[config.mk]
export PLATFORM = asap7
export DESIGN_NAME = combiner_n
export DESIGN_NICKNAME = d
export VERILOG_FILES = /design/src/rtl/combiner_n.sv
export SDC_FILE = /design/constraint.sdc
export NUM_CORES = 1
export LEC_CHECK = 0
export BUFFER_PORTS_ARGS = -buffer_cell BUFx2_ASAP7_75t_R
export CORE_AREA = 1 1 24.5 24.7
export CORNER = BC
export DETAILED_ROUTE_END_ITERATION = 10
export DIE_AREA = 0 0 25.5 25.7
export PLACE_DENSITY_LB_ADDON = 0.2
export SLEW_MARGIN = 20
export SYNTH_ARGS = -nofsm -noshare
export SYNTH_HDL_FRONTEND = slang
export SYNTH_SLANG_ARGS = --single-unit
[constraint.sdc]
# times in ps, capacitances in fF
create_clock -name iCLK -period 563 [get_ports iCLK]
set_input_delay 168.9 -clock iCLK [delete_from_list [all_inputs] [get_ports iCLK]]
set_output_delay 168.9 -clock iCLK [all_outputs]
set_load 3 [all_outputs]
[src/rtl/combiner_n.sv]
// rtl/combiner_n.sv - joins SIZE valid/ready lanes into one concatenated output beat
module combiner_n #(
  parameter int    SIZE  = 8,
  parameter int    WIDTH = 32,
  parameter string BURST = "yes"
) (
  input  logic                  iCLK,
  input  logic                  iRST,
  input  logic [SIZE-1:0]       iValid_AM,
  output logic [SIZE-1:0]       oReady_AM,
  input  logic [SIZE*WIDTH-1:0] iData_AM,
  output logic                  oValid_BM,
  input  logic                  iReady_BM,
  output logic [SIZE*WIDTH-1:0] oData_BM
);

  // In burst mode a slot being joined this cycle may take its next word at once
  localparam bit burstMode = (BURST == "yes");

  logic [SIZE-1:0]             full;
  logic [SIZE-1:0][WIDTH-1:0]  slot;
  logic                        ovld;
  logic [SIZE*WIDTH-1:0]       odata;
  logic                        joinNow;
  logic [SIZE-1:0]             acc;

  // A beat forms when every lane holds a word and the output register is free or draining;
  // ready is therefore combinational on iReady_BM in burst mode
  always_comb begin
    joinNow   = (&full) && (!ovld || iReady_BM);
    oReady_AM = '0;
    for (int i = 0; i < SIZE; i++) begin
      oReady_AM[i] = !full[i] || (burstMode && joinNow);
    end
    acc = iValid_AM & oReady_AM;
  end

  // Capture per-lane words, empty slots on join, and load the registered output beat
  always_ff @(posedge iCLK) begin
    if (iRST) begin
      full  <= '0;
      slot  <= '0;
      ovld  <= 1'b0;
      odata <= '0;
    end else begin
      for (int i = 0; i < SIZE; i++) begin
        if (acc[i]) begin
          slot[i] <= iData_AM[i*WIDTH +: WIDTH];
          full[i] <= 1'b1;
        end else if (joinNow) begin
          full[i] <= 1'b0;
        end
      end
      if (joinNow) begin
        ovld  <= 1'b1;
        odata <= slot;
      end else if (iReady_BM) begin
        ovld  <= 1'b0;
      end
    end
  end

  assign oValid_BM = ovld;
  assign oData_BM  = odata;

endmodule

==> results.tsv, run 1 <==
stage	metric	value	unit
run_status	status	completed	
timing	skew final	9.03	ps
power	Worst VDD drop	4.09	mV
drt	DRT Pass-1 Iters	4	
place	dpl hpwl	5.02	mm
critical_path	Worst Path Buf+Inv	3	
synthesis	Mapped Area	327	um^2
grt	GRT M2 Usage	0.288	
cts	total clock sinks	521	
cts	number of setup buffers added after CTS	0	
grt	Global Route Usage Sum	0.126	
synthesis	Mapped Cells	2584	
critical_path	flop-to-flop setup slack	204	ps
floorplanning	Die X	25.5	um
critical_path	crit path DAT	285	ps
grt	GRT overflow	0	
layout	flip-flop and latch area	152	um^2
cts	CTS buffer count	26	
cts	Longest Clk Path Bufs	3	
synthesis	Ys Warns	1	
layout	number of diodes	0	
drt	final WL	7.15	mm
timing	Fmax	2200	MHz
critical_path	Largest stage delay, worst path	43	ps
critical_path	worst path cell trace	BUFx2 -> NOR2x2 -> OA31x2 -> INVx1 -> BUFx2	
critical_path	CP endpoint kind	output port	
cts	Reg clk slew, reported paths	20	ps
critical_path	Worst Path Required	394	ps
power	Leak	0.256	uW
timing	Worst Tran Pin Value	224	ps
timing	Setup Viol. Count Final	0	
critical_path	Critical-path top delay cell	OA31x2	
timing	Slew Limit Headroom	0.300	
timing	RSZ-0062 raised after global routing	no	
layout	share of post-route cells with drive strength above 1	0.385	
critical_path	CP delay by family, top	compound AO/OA/AOI/OAI gates	
synthesis	Synth top cells by count	INVx1, DFFHQNx1, OR4x1	
floorplanning	Die H	25.7	um
place	GP Congestion	0.601	
cts	Hold-fix buffers, CTS	0	
drt	drt via density	7.24	
cts	CTS tree	built	
hold_path	Worst Hold End	oData_BM[15]$_SDFFE_PP0P_	
critical_path	CP most frequent cell	BUFx2	
cts	# resized after CTS	0	
synthesis	cell accounting for the most synthesized area	DFFHQNx1	
cts	clock latency on the worst-skew pair	76	ps
cts	Root Driver	BUFx8	
critical_path	r2r startpoint	full[6]$_SDFFE_PP0P_	
synthesis	post-synth cell types	16	
grt	grt M3 use	0.242	
drt	WL per Instance	2.26	um
drt	DRC	0	
hold_path	worst min path class	register to register	
grt	first-pass GRT wire length	10.9	mm
grt	gr busiest metal	M2	
grt	GR Util M4	0.0498	
layout	area of the multi-input gates	135	um^2
synthesis	synth top area cells	DFFHQNx1, OA211x2, OAI21x1, OR4x1, INVx1	
critical_path	crit-path max FO	10	
timing	Hold Fails Final Rpt	0	
floorplanning	Die Area	655	um^2
synthesis	Yosys reg bits	521	
synthesis	Yosys top cell area share	0.464	
critical_path	startpoint types	input port	
layout	fillcell total	2785	
floorplanning	FP Rows	87	
timing	Sum Neg Setup Slack	0	ps
timing	Slew Limit Fails	0	
power	pwr/cell area	7660	nW/um^2
synthesis	top-count cell post-synth	INVx1	
timing	Tcrit/Tclk final	0.806	
flow_run	Max Cap Viol	0	
synthesis	Top FF cell, synth	DFFHQNx1	
synthesis	post-synthesis net count	2851	
floorplanning	Initial Util	0.595	
critical_path	reg2reg path depth	5	
synthesis	Synth async-reset ratio	0	
place	port bufs	531	
critical_path	Crit Path Class	input port to output port	
floorplanning	Core Area	551	um^2
critical_path	CP Depth	5	
cts	CTS H-tree lvls	1	
layout	Final nets	3235	
drt	initial drt markers	570	
timing	crit path time final	454	ps
synthesis	Mean Syn Cell Area	0.127	um^2
grt	vias in the first global route	21110	
power	Final Total Pwr	2840	uW
layout	area grow syn2layout	13.3	%
drt	detailed-route via count	22878	
synthesis	Seq/Total Area, Yosys	0.464	
floorplanning	IO Pins	532	
critical_path	Worst R2R End	oData_BM[27]$_SDFFE_PP0P_	
hold_path	Hold Path Origin	slot[15]$_SDFFE_PP0P_	
hold_path	number of cells on the worst hold path	2	
drt	antenna viol nets, final	0	
grt	largest net degree at the start of global routing	179	
state kept, by name, summed over array words and instances (netlist names):
signal,flops
full,8
oValid_BM,1
oData_BM,256
slot,256
metrics by stage:
step                instances  utilization  area, um^2  hold WS [ps]  worst slack (ps)
floorplan                2584            -         327          48.4               132
global placement         3113        0.650         358          49.2               104
detailed placement       3113        0.650         358          49.4               103
CTS                      3160        0.673         371          47.0               103
global route             3161        0.674         371          50.4               104
finish                   3161        0.674         371          46.9               109
power breakdown:
part           internal (uW)  switching, uW
logic                    111            150
registers               1450           30.0
clock network            614            488
total                   2170            668
layout by cell type (no fill, tap or decap), types with 2 or more instances in the layout:
cell | Yosys | final
BUFx12 | 0 | 11
BUFx16f | 0 | 25
BUFx2 | 165 | 532
BUFx24 | 0 | 2
BUFx3 | 27 | 30
BUFx4f | 22 | 3
BUFx6f | 2 | 10
BUFx8 | 0 | 4
DFFHQNx1 | 521 | 521
INVx1 | 538 | 537
NAND2x1 | 256 | 256
NOR2x1 | 8 | 8
OA211x2 | 256 | 256
OA21x2 | 9 | 9
OA31x2 | 8 | 8
OAI21x1 | 256 | 256
OR2x2 | 256 | 256
OR4x1 | 258 | 258
how the worst max path moves through the flow:
stage	start	end	slack [ps]
after floorplan	iReady_BM	oReady_AM[0]	132
after global placement	iReady_BM	oReady_AM[2]	104
after detailed placement	iReady_BM	oReady_AM[2]	103
after CTS	iReady_BM	oReady_AM[2]	103
after global routing	iReady_BM	oReady_AM[2]	104
final	iReady_BM	oReady_AM[2]	109
routing by layer:
layer | share of wire | routed length, um
M2 | 0.36 | 2540
M3 | 0.46 | 3290
M4 | 0.14 | 966
M5 | 0.049 | 349
M6 | 0.00042 | 3
M7 | 0 | 0
worst min-delay path: stages, from the launching register on:
cell and delay [ps]:
DFFHQNx1 39, NAND2x1 6, OA211x2 23
final cells by class:
class,instances,area share
Sequential cell,521,0.409
Inverter,538,0.0635
Timing Repair Buffer,572,0.116
Tap cell,174,0.0137
Clock inverter,2,0.00114
Clock buffer,45,0.0328
Multi-Input combinational cell,1309,0.363
logic make-up after synthesis:
kind of cell           synth area share
and+or+nand+nor                   0.221
AOI/OAI and AO/OA                 0.191
DFF                               0.464
buffers and inverters             0.125
(Power assumes the default switching activity.)
==> inputs of run 2 (changes only) <==
--- a/config.mk
+++ b/config.mk
@@ -5,11 +5,12 @@
 export SDC_FILE = /design/constraint.sdc
 export NUM_CORES = 1
 export LEC_CHECK = 0
+export ABC_AREA = 1
 export BUFFER_PORTS_ARGS = -buffer_cell BUFx2_ASAP7_75t_R
-export CORE_AREA = 1 1 24.5 24.7
+export CORE_AREA = 1 1 27.6 27.8
 export CORNER = BC
 export DETAILED_ROUTE_END_ITERATION = 10
-export DIE_AREA = 0 0 25.5 25.7
+export DIE_AREA = 0 0 28.6 28.8
 export PLACE_DENSITY_LB_ADDON = 0.2
 export SLEW_MARGIN = 20
 export SYNTH_ARGS = -nofsm -noshare
==> constraint.sdc (replaced) <==
# times in ps, capacitances in fF
create_clock -name iCLK -period 370 [get_ports iCLK]
set_input_delay 111 -clock iCLK [delete_from_list [all_inputs] [get_ports iCLK]]
set_output_delay 111 -clock iCLK [all_outputs]
set_load 3 [all_outputs]
==> run 2 against run 1 <==
  * Via count up 2.5%
  * Worst setup slack got worse by 93 ps
  * Wire length is 8.1% higher
  * Clock skew about the same
  * Sequential share of layout area shrank 3.2 points
  * Core utilization down 10 points
  * Flip-flop and latch count unchanged
  * Design area grew 8.4%
  * Power is 55% higher
  * Largest power group unchanged
  * Critical endpoint is now oReady_AM[1]
==> results.tsv, run 2 <==
stage	metric	value	unit
power	Cell Int Power	3240	uW
place	DP Area	391	um^2
floorplanning	Die H	28.8	um
synthesis	adder-cell share of the synthesized area	0	
layout	Final nets	3272	
synthesis	Ys Warns	1	
critical_path	CP endpoint kind	output port	
synthesis	cell accounting for the most synthesized area	DFFHQNx1	
layout	number of diodes	0	
drt	final WL	7.72	mm
run_status	status	completed	
grt	GRT M2 Usage	0.258	
grt	grt M3 use	0.213	
timing	Sum Neg Setup Slack	0	ps
critical_path	Worst Path Required	259	ps
grt	largest net degree at the start of global routing	59	
critical_path	Largest stage delay, worst path	49	ps
timing	Worst Tran Pin Value	242	ps
cts	total clock sinks	521	
cts	Hold-fix buffers, CTS	0	
layout	Design Area, Final	402	um^2
floorplanning	Die X	28.6	um
floorplanning	Die Area	824	um^2
drt	M4 wire length	811	um
grt	vias in the first global route	21887	
power	sequential share of power	0.510	
synthesis	Synth async-reset ratio	0	
critical_path	worst setup path end	oReady_AM[1]	
synthesis	Yosys top cell area share	0.427	
drt	DRC	0	
layout	area grow syn2layout	13.1	%
critical_path	CP delay by family, top	simple AND/OR/NAND/NOR gates	
critical_path	crit path DAT	243	ps
layout	most frequent cells in the layout	BUFx2, INVx1, DFFHQNx1, AOI21x1, OA21x2	
cts	Reg clk slew, reported paths	17	ps
place	dpl hpwl	5.63	mm
layout	Layout Utilization	0.572	
critical_path	crit-path max FO	9	
grt	gr busiest metal	M2	
layout	most common cell after layout, fill and taps aside	BUFx2	
power	Worst VDD drop	6.24	mV
grt	GRT overflow	0	
synthesis	largest family of logic cells by synthesized area	compound AO/OA/AOI/OAI gates	
critical_path	Critical-path top delay cell	DFFHQNx1	
synthesis	compound-gate portion of the synthesized area	0.333	
layout	share of post-route cells with drive strength above 1	0.306	
critical_path	Critical path origin	full[4]$_SDFFE_PP0P_	
grt	GR Util M4	0.0382	
power	switching part of the total	0.264	
grt	first-pass GRT wire length	11.9	mm
critical_path	reg2reg path depth	6	
layout	flip-flop and latch area	152	um^2
cts	CTS buffer count	27	
timing	Tcrit/Tclk final	0.956	
place	placed insts	3222	
drt	detailed-route via count	23455	
critical_path	Worst R2R End	slot[138]$_SDFFE_PP0P_	
grt	Global Route Usage Sum	0.110	
critical_path	CP Depth	4	
timing	crit path time final	354	ps
timing	skew final	9.07	ps
timing	Hold WS	41.1	ps
critical_path	r2r startpoint	full[4]$_SDFFE_PP0P_	
synthesis	post-synthesis net count	2862	
cts	CTS tree	built	
drt	M3 routed WL	3.58	mm
synthesis	synth top area cells	DFFHQNx1, AOI21x1, NAND3x1, OAI21x1, OA21x2	
timing	Slew Limit Headroom	0.244	
place	port bufs	531	
timing	Slew Limit Fails	0	
timing	Hold Fails Final Rpt	0	
synthesis	Mapped Area	356	um^2
hold_path	worst min path class	register to register	
synthesis	xor/xnor share of the synthesized area	0	
cts	Root Driver	BUFx8	
floorplanning	FP Rows	98	
synthesis	Top FF cell, synth	DFFHQNx1	
drt	DRT Pass-1 Iters	4	
power	logic gate share of total power	0.127	
power	pwr/cell area	10900	nW/um^2
cts	CTS H-tree lvls	1	
timing	Fmax	2830	MHz
power	Leak	0.246	uW
timing	Setup Viol. Count Final	0	
drt	WL per Instance	2.36	um
floorplanning	IO Pins	532	
drt	antenna viol nets, final	0	
layout	Non-Filler Instances	3270	
cts	clock latency on the worst-skew pair	76	ps
place	GP Congestion	0.566	
drt	M2 wire length	2.95	mm
synthesis	Mapped Cells	2595	
synthesis	post-synth cell types	20	
synthesis	top-count cell post-synth	INVx1	
synthesis	Yosys reg bits	521	
critical_path	startpoint types	register	
synthesis	Seq/Total Area, Yosys	0.427	
flow_run	Max Cap Viol	0	
drt	drt via density	7.17	
power	Clk pwr share	0.363	
critical_path	flop-to-flop setup slack	105	ps
floorplanning	Core Area	703	um^2
drt	initial drt markers	407	
critical_path	worst path cell trace	NOR2x1 -> NAND3x2 -> OAI21x1 -> BUFx2	
critical_path	Worst Path Buf+Inv	1	
synthesis	simple-gate portion of the synthesized area	0.119	
synthesis	Synth top cells by count	INVx1, DFFHQNx1, AOI21x1	
power	sw power	1160	uW
floorplanning	Initial Util	0.506	
layout	fillcell total	3548	
layout	area of the multi-input gates	161	um^2
critical_path	Crit Path Class	register to output port	
cts	Longest Clk Path Bufs	3	
synthesis	Mean Syn Cell Area	0.137	um^2
timing	RSZ-0062 raised after global routing	no	
[run 2: cell count changes in the layout (fill, tap and decap cells not counted), sizes merged, moves of 3 or more]
cell   delta
AOI21   +520
BUF      +31
NAND2   -254
NAND3   +257
NOR2      -3
OA21    +256
OA211   -256
OA31      -8
OAI21     +8
OR2     -256
OR4     -258
[run 2: through the flow]
stage	setup slack, ps	power, uW
after floorplan	50.5	2750
after global placement	31.8	2860
after detailed placement	32.0	2870
after CTS	0.287	4410
after global routing	0.202	4490
final	16.1	4400
[run 2: logic make-up (layout without fill, tap and decap cells)]
| kind of cell | Yosys count | count (layout) |
|---|---|---|
| buffers and inverters | 759 | 1188 |
| DFF | 521 | 521 |
| and+or+nand+nor | 266 | 266 |
| AOI/OAI and AO/OA | 1049 | 1049 |
[run 2: final cells by class]
cell class | count | share of cell area
multi-input combinational | 1315 | 0.400
sequential | 521 | 0.378
timing repair buffer | 607 | 0.118
inverter | 533 | 0.0581
clock buffer | 41 | 0.0273
tap | 246 | 0.0178
clock inverter | 7 | 0.00134
[run 2: repair_timing]
action                     4_1_cts  5_1_grt
setup buffers                    0        0
resized for setup                0        1
setup endpoints to repair        0        6
[run 2: how the worst min path moves through the flow]
stage,from,to,slack (ps),cells past startpoint
2_1_floorplan,slot[31]$_SDFFE_PP0P_,oData_BM[31]$_SDFFE_PP0P_,46,2
5_1_grt,slot[121]$_SDFFE_PP0P_,oData_BM[121]$_SDFFE_PP0P_,43,2
3_3_place_gp,oData_BM[85]$_SDFFE_PP0P_,oData_BM[85]$_SDFFE_PP0P_,46,2
6_report,slot[121]$_SDFFE_PP0P_,oData_BM[121]$_SDFFE_PP0P_,41,2
3_5_place_dp,oData_BM[4]$_SDFFE_PP0P_,oData_BM[4]$_SDFFE_PP0P_,46,2
4_1_cts,slot[248]$_SDFFE_PP0P_,oData_BM[248]$_SDFFE_PP0P_,41,2
[run 2: power by group through the flow]
| stage | sequential (uW) | clock (uW) | combinational (uW) |
|---|---|---|---|
| finish | 2240 | 1590 | 558 |
| global route | 2250 | 1660 | 582 |
| CTS | 2250 | 1610 | 555 |
| detailed placement | 2320 | 0 | 553 |
| global placement | 2320 | 0 | 550 |
| floorplan | 2310 | 0 | 438 |
[run 2: worst min-delay path: cells and delay by family (launching register included)]
family	cells	cell delay (ps)
flip-flops	1	40
AO/OA/AOI/OAI	2	21
[run 2: layer usage]
layer  part of all wire  up-vias
M1                    -     9168
M2                 0.38    12741
M3                 0.46     1214
M4                 0.11      330
M5                0.049        2
M6                    0        0
M7                    0        -
==> inputs of run 3 (changes only) <==
--- a/config.mk
+++ b/config.mk
@@ -11,7 +11,7 @@
 export CORNER = BC
 export DETAILED_ROUTE_END_ITERATION = 10
 export DIE_AREA = 0 0 28.6 28.8
-export PLACE_DENSITY_LB_ADDON = 0.2
+export PLACE_DENSITY = 0.9
 export SLEW_MARGIN = 20
 export SYNTH_ARGS = -nofsm -noshare
 export SYNTH_HDL_FRONTEND = slang
==> run 3 against run 2 <==
  * Die area unchanged
  * Worst hold slack lost 3.7 ps
  * Combinational power is essentially flat
  * Register-to-register slack improved by 2 ps
  * Sequential share of layout area up 0.096 points
  * Flip-flop and latch count unchanged
  * First-iteration DRC count rose by 47%
  * Core utilization shrank 0.15 points
  * Via count rose by 0.97%
  * Design area shrank 0.25%
==> results.tsv, run 3 (synthesis results as in run 2) <==
stage	metric	value	unit
critical_path	Worst Path Required	259	ps
timing	skew final	12.7	ps
cts	clock latency on the worst-skew pair	79	ps
critical_path	crit-path max FO	9	
power	pwr/cell area	10800	nW/um^2
cts	Reg clk slew, reported paths	15	ps
grt	Global Route Usage Sum	0.107	
cts	CTS buffer count	27	
layout	Design Area, Final	401	um^2
timing	Setup Viol. Count Final	0	
drt	initial drt markers	598	
timing	Hold WS	37.4	ps
critical_path	Worst Path Buf+Inv	2	
critical_path	worst path cell trace	NOR2x1 -> AND2x4 -> INVx5 -> OAI21x1 -> BUFx2	
run_status	status	completed	
hold_path	worst min path class	register to register	
floorplanning	Core Area	703	um^2
layout	number of diodes	0	
timing	Tcrit/Tclk final	0.918	
critical_path	CP endpoint kind	output port	
power	Leak	0.245	uW
timing	crit path time final	340	ps
flow_run	Max Cap Viol	0	
floorplanning	IO Pins	532	
timing	RSZ-0062 raised after global routing	no	
critical_path	reg2reg path depth	8	
place	DP Area	390	um^2
power	Final Total Pwr	4320	uW
timing	Slew Limit Headroom	0.478	
timing	Sum Neg Setup Slack	0	ps
layout	area grow syn2layout	12.8	%
drt	drt via density	7.24	
cts	total clock sinks	521	
place	port bufs	531	
hold_path	number of cells on the worst hold path	2	
hold_path	Worst Hold End	oData_BM[40]$_SDFFE_PP0P_	
floorplanning	Die H	28.8	um
floorplanning	FP Rows	98	
grt	first-pass GRT wire length	11.6	mm
layout	share of post-route cells with drive strength above 1	0.306	
timing	Slew Limit Fails	0	
cts	number of setup buffers added after CTS	0	
timing	Worst Tran Pin Value	167	ps
cts	CTS H-tree lvls	1	
critical_path	Largest stage delay, worst path	46	ps
place	dpl hpwl	5.50	mm
floorplanning	Die X	28.6	um
layout	most frequent cells in the layout	BUFx2, INVx1, DFFHQNx1, AOI21x1, OA21x2	
timing	Hold Fails Final Rpt	0	
timing	Fmax	2950	MHz
hold_path	Hold Path Origin	slot[40]$_SDFFE_PP0P_	
grt	largest net degree at the start of global routing	59	
cts	Root Driver	BUFx8	
cts	# resized after CTS	0	
place	GP Congestion	0.559	
drt	DRC	0	
layout	most common cell after layout, fill and taps aside	BUFx2	
floorplanning	Initial Util	0.506	
critical_path	startpoint types	register	
critical_path	Worst R2R End	oData_BM[175]$_SDFFE_PP0P_	
grt	vias in the first global route	21739	
drt	WL per Instance	2.29	um
drt	detailed-route via count	23683	
power	Worst VDD drop	6.45	mV
critical_path	flop-to-flop setup slack	107	ps
layout	Final nets	3273	
critical_path	crit path DAT	229	ps
critical_path	Critical-path top delay cell	DFFHQNx1	
critical_path	Crit Path Class	register to output port	
cts	Hold-fix buffers, CTS	0	
drt	antenna viol nets, final	0	
drt	DRT Pass-1 Iters	5	
critical_path	r2r startpoint	full[1]$_SDFFE_PP0P_	
drt	final WL	7.50	mm
cts	Longest Clk Path Bufs	3	
cts	CTS tree	built	
critical_path	CP delay by family, top	flip-flops	
floorplanning	Die Area	824	um^2
grt	GRT overflow	0	
run 3: changes by cell type in the layout (fill, tap and decap cells not counted), moves of 2 or more:
cell / change
INVx3: -3
BUFx6f: -5
BUFx24: -2
BUFx3: +6
run 3: worst max path at each step:
stage | from | end | cells after the start
5_1_grt | full[1]$_SDFFE_PP0P_ | oReady_AM[3] | 5
3_3_place_gp | iReady_BM | oReady_AM[2] | 7
6_report | full[1]$_SDFFE_PP0P_ | oReady_AM[4] | 5
4_1_cts | full[1]$_SDFFE_PP0P_ | oReady_AM[4] | 5
3_5_place_dp | iReady_BM | oReady_AM[1] | 7
2_1_floorplan | iReady_BM | oReady_AM[0] | 6
run 3: power by group:
group | switching (uW) | internal (uW)
logic | 361 | 197
clock network | 751 | 771
registers | 47.9 | 2200
total | 1160 | 3160
run 3: cell type report:
| class | count | area, um^2 |
|---|---|---|
| tap | 246 | 7.17 |
| fill | 3059 | 302 |
| multi-input combinational | 1315 | 161 |
| timing repair buffer | 608 | 47.2 |
| clock inverter | 6 | 0.642 |
| sequential | 521 | 152 |
| clock buffer | 40 | 10.1 |
| inverter | 533 | 23.4 |
run 3: stage by stage:
stage / util / std cells / setup WS [ps]
CTS: 0.571 / 3269 / 2.08
global route: 0.571 / 3269 / 13.4
global placement: 0.555 / 3223 / 38.9
finish: 0.571 / 3269 / 30.4
detailed placement: 0.555 / 3223 / 38.5
floorplan: - / 2595 / 50.5
run 3: layer usage:
layer	global-route usage	up-vias	routed length, um
M7	0	-	0
M6	0	0	0
M5	0.0315	0	407
M4	0.0378	357	898
M3	0.214	1511	3600
M2	0.242	12647	2600
M1	-	9168	-
run 3: worst reg2reg max path, delay by kind of cell, from the launching register on:
kind	cells	stage delay, ps
compound gates	2	76
buf+inv	3	67
simple gates	3	56
flops	1	46
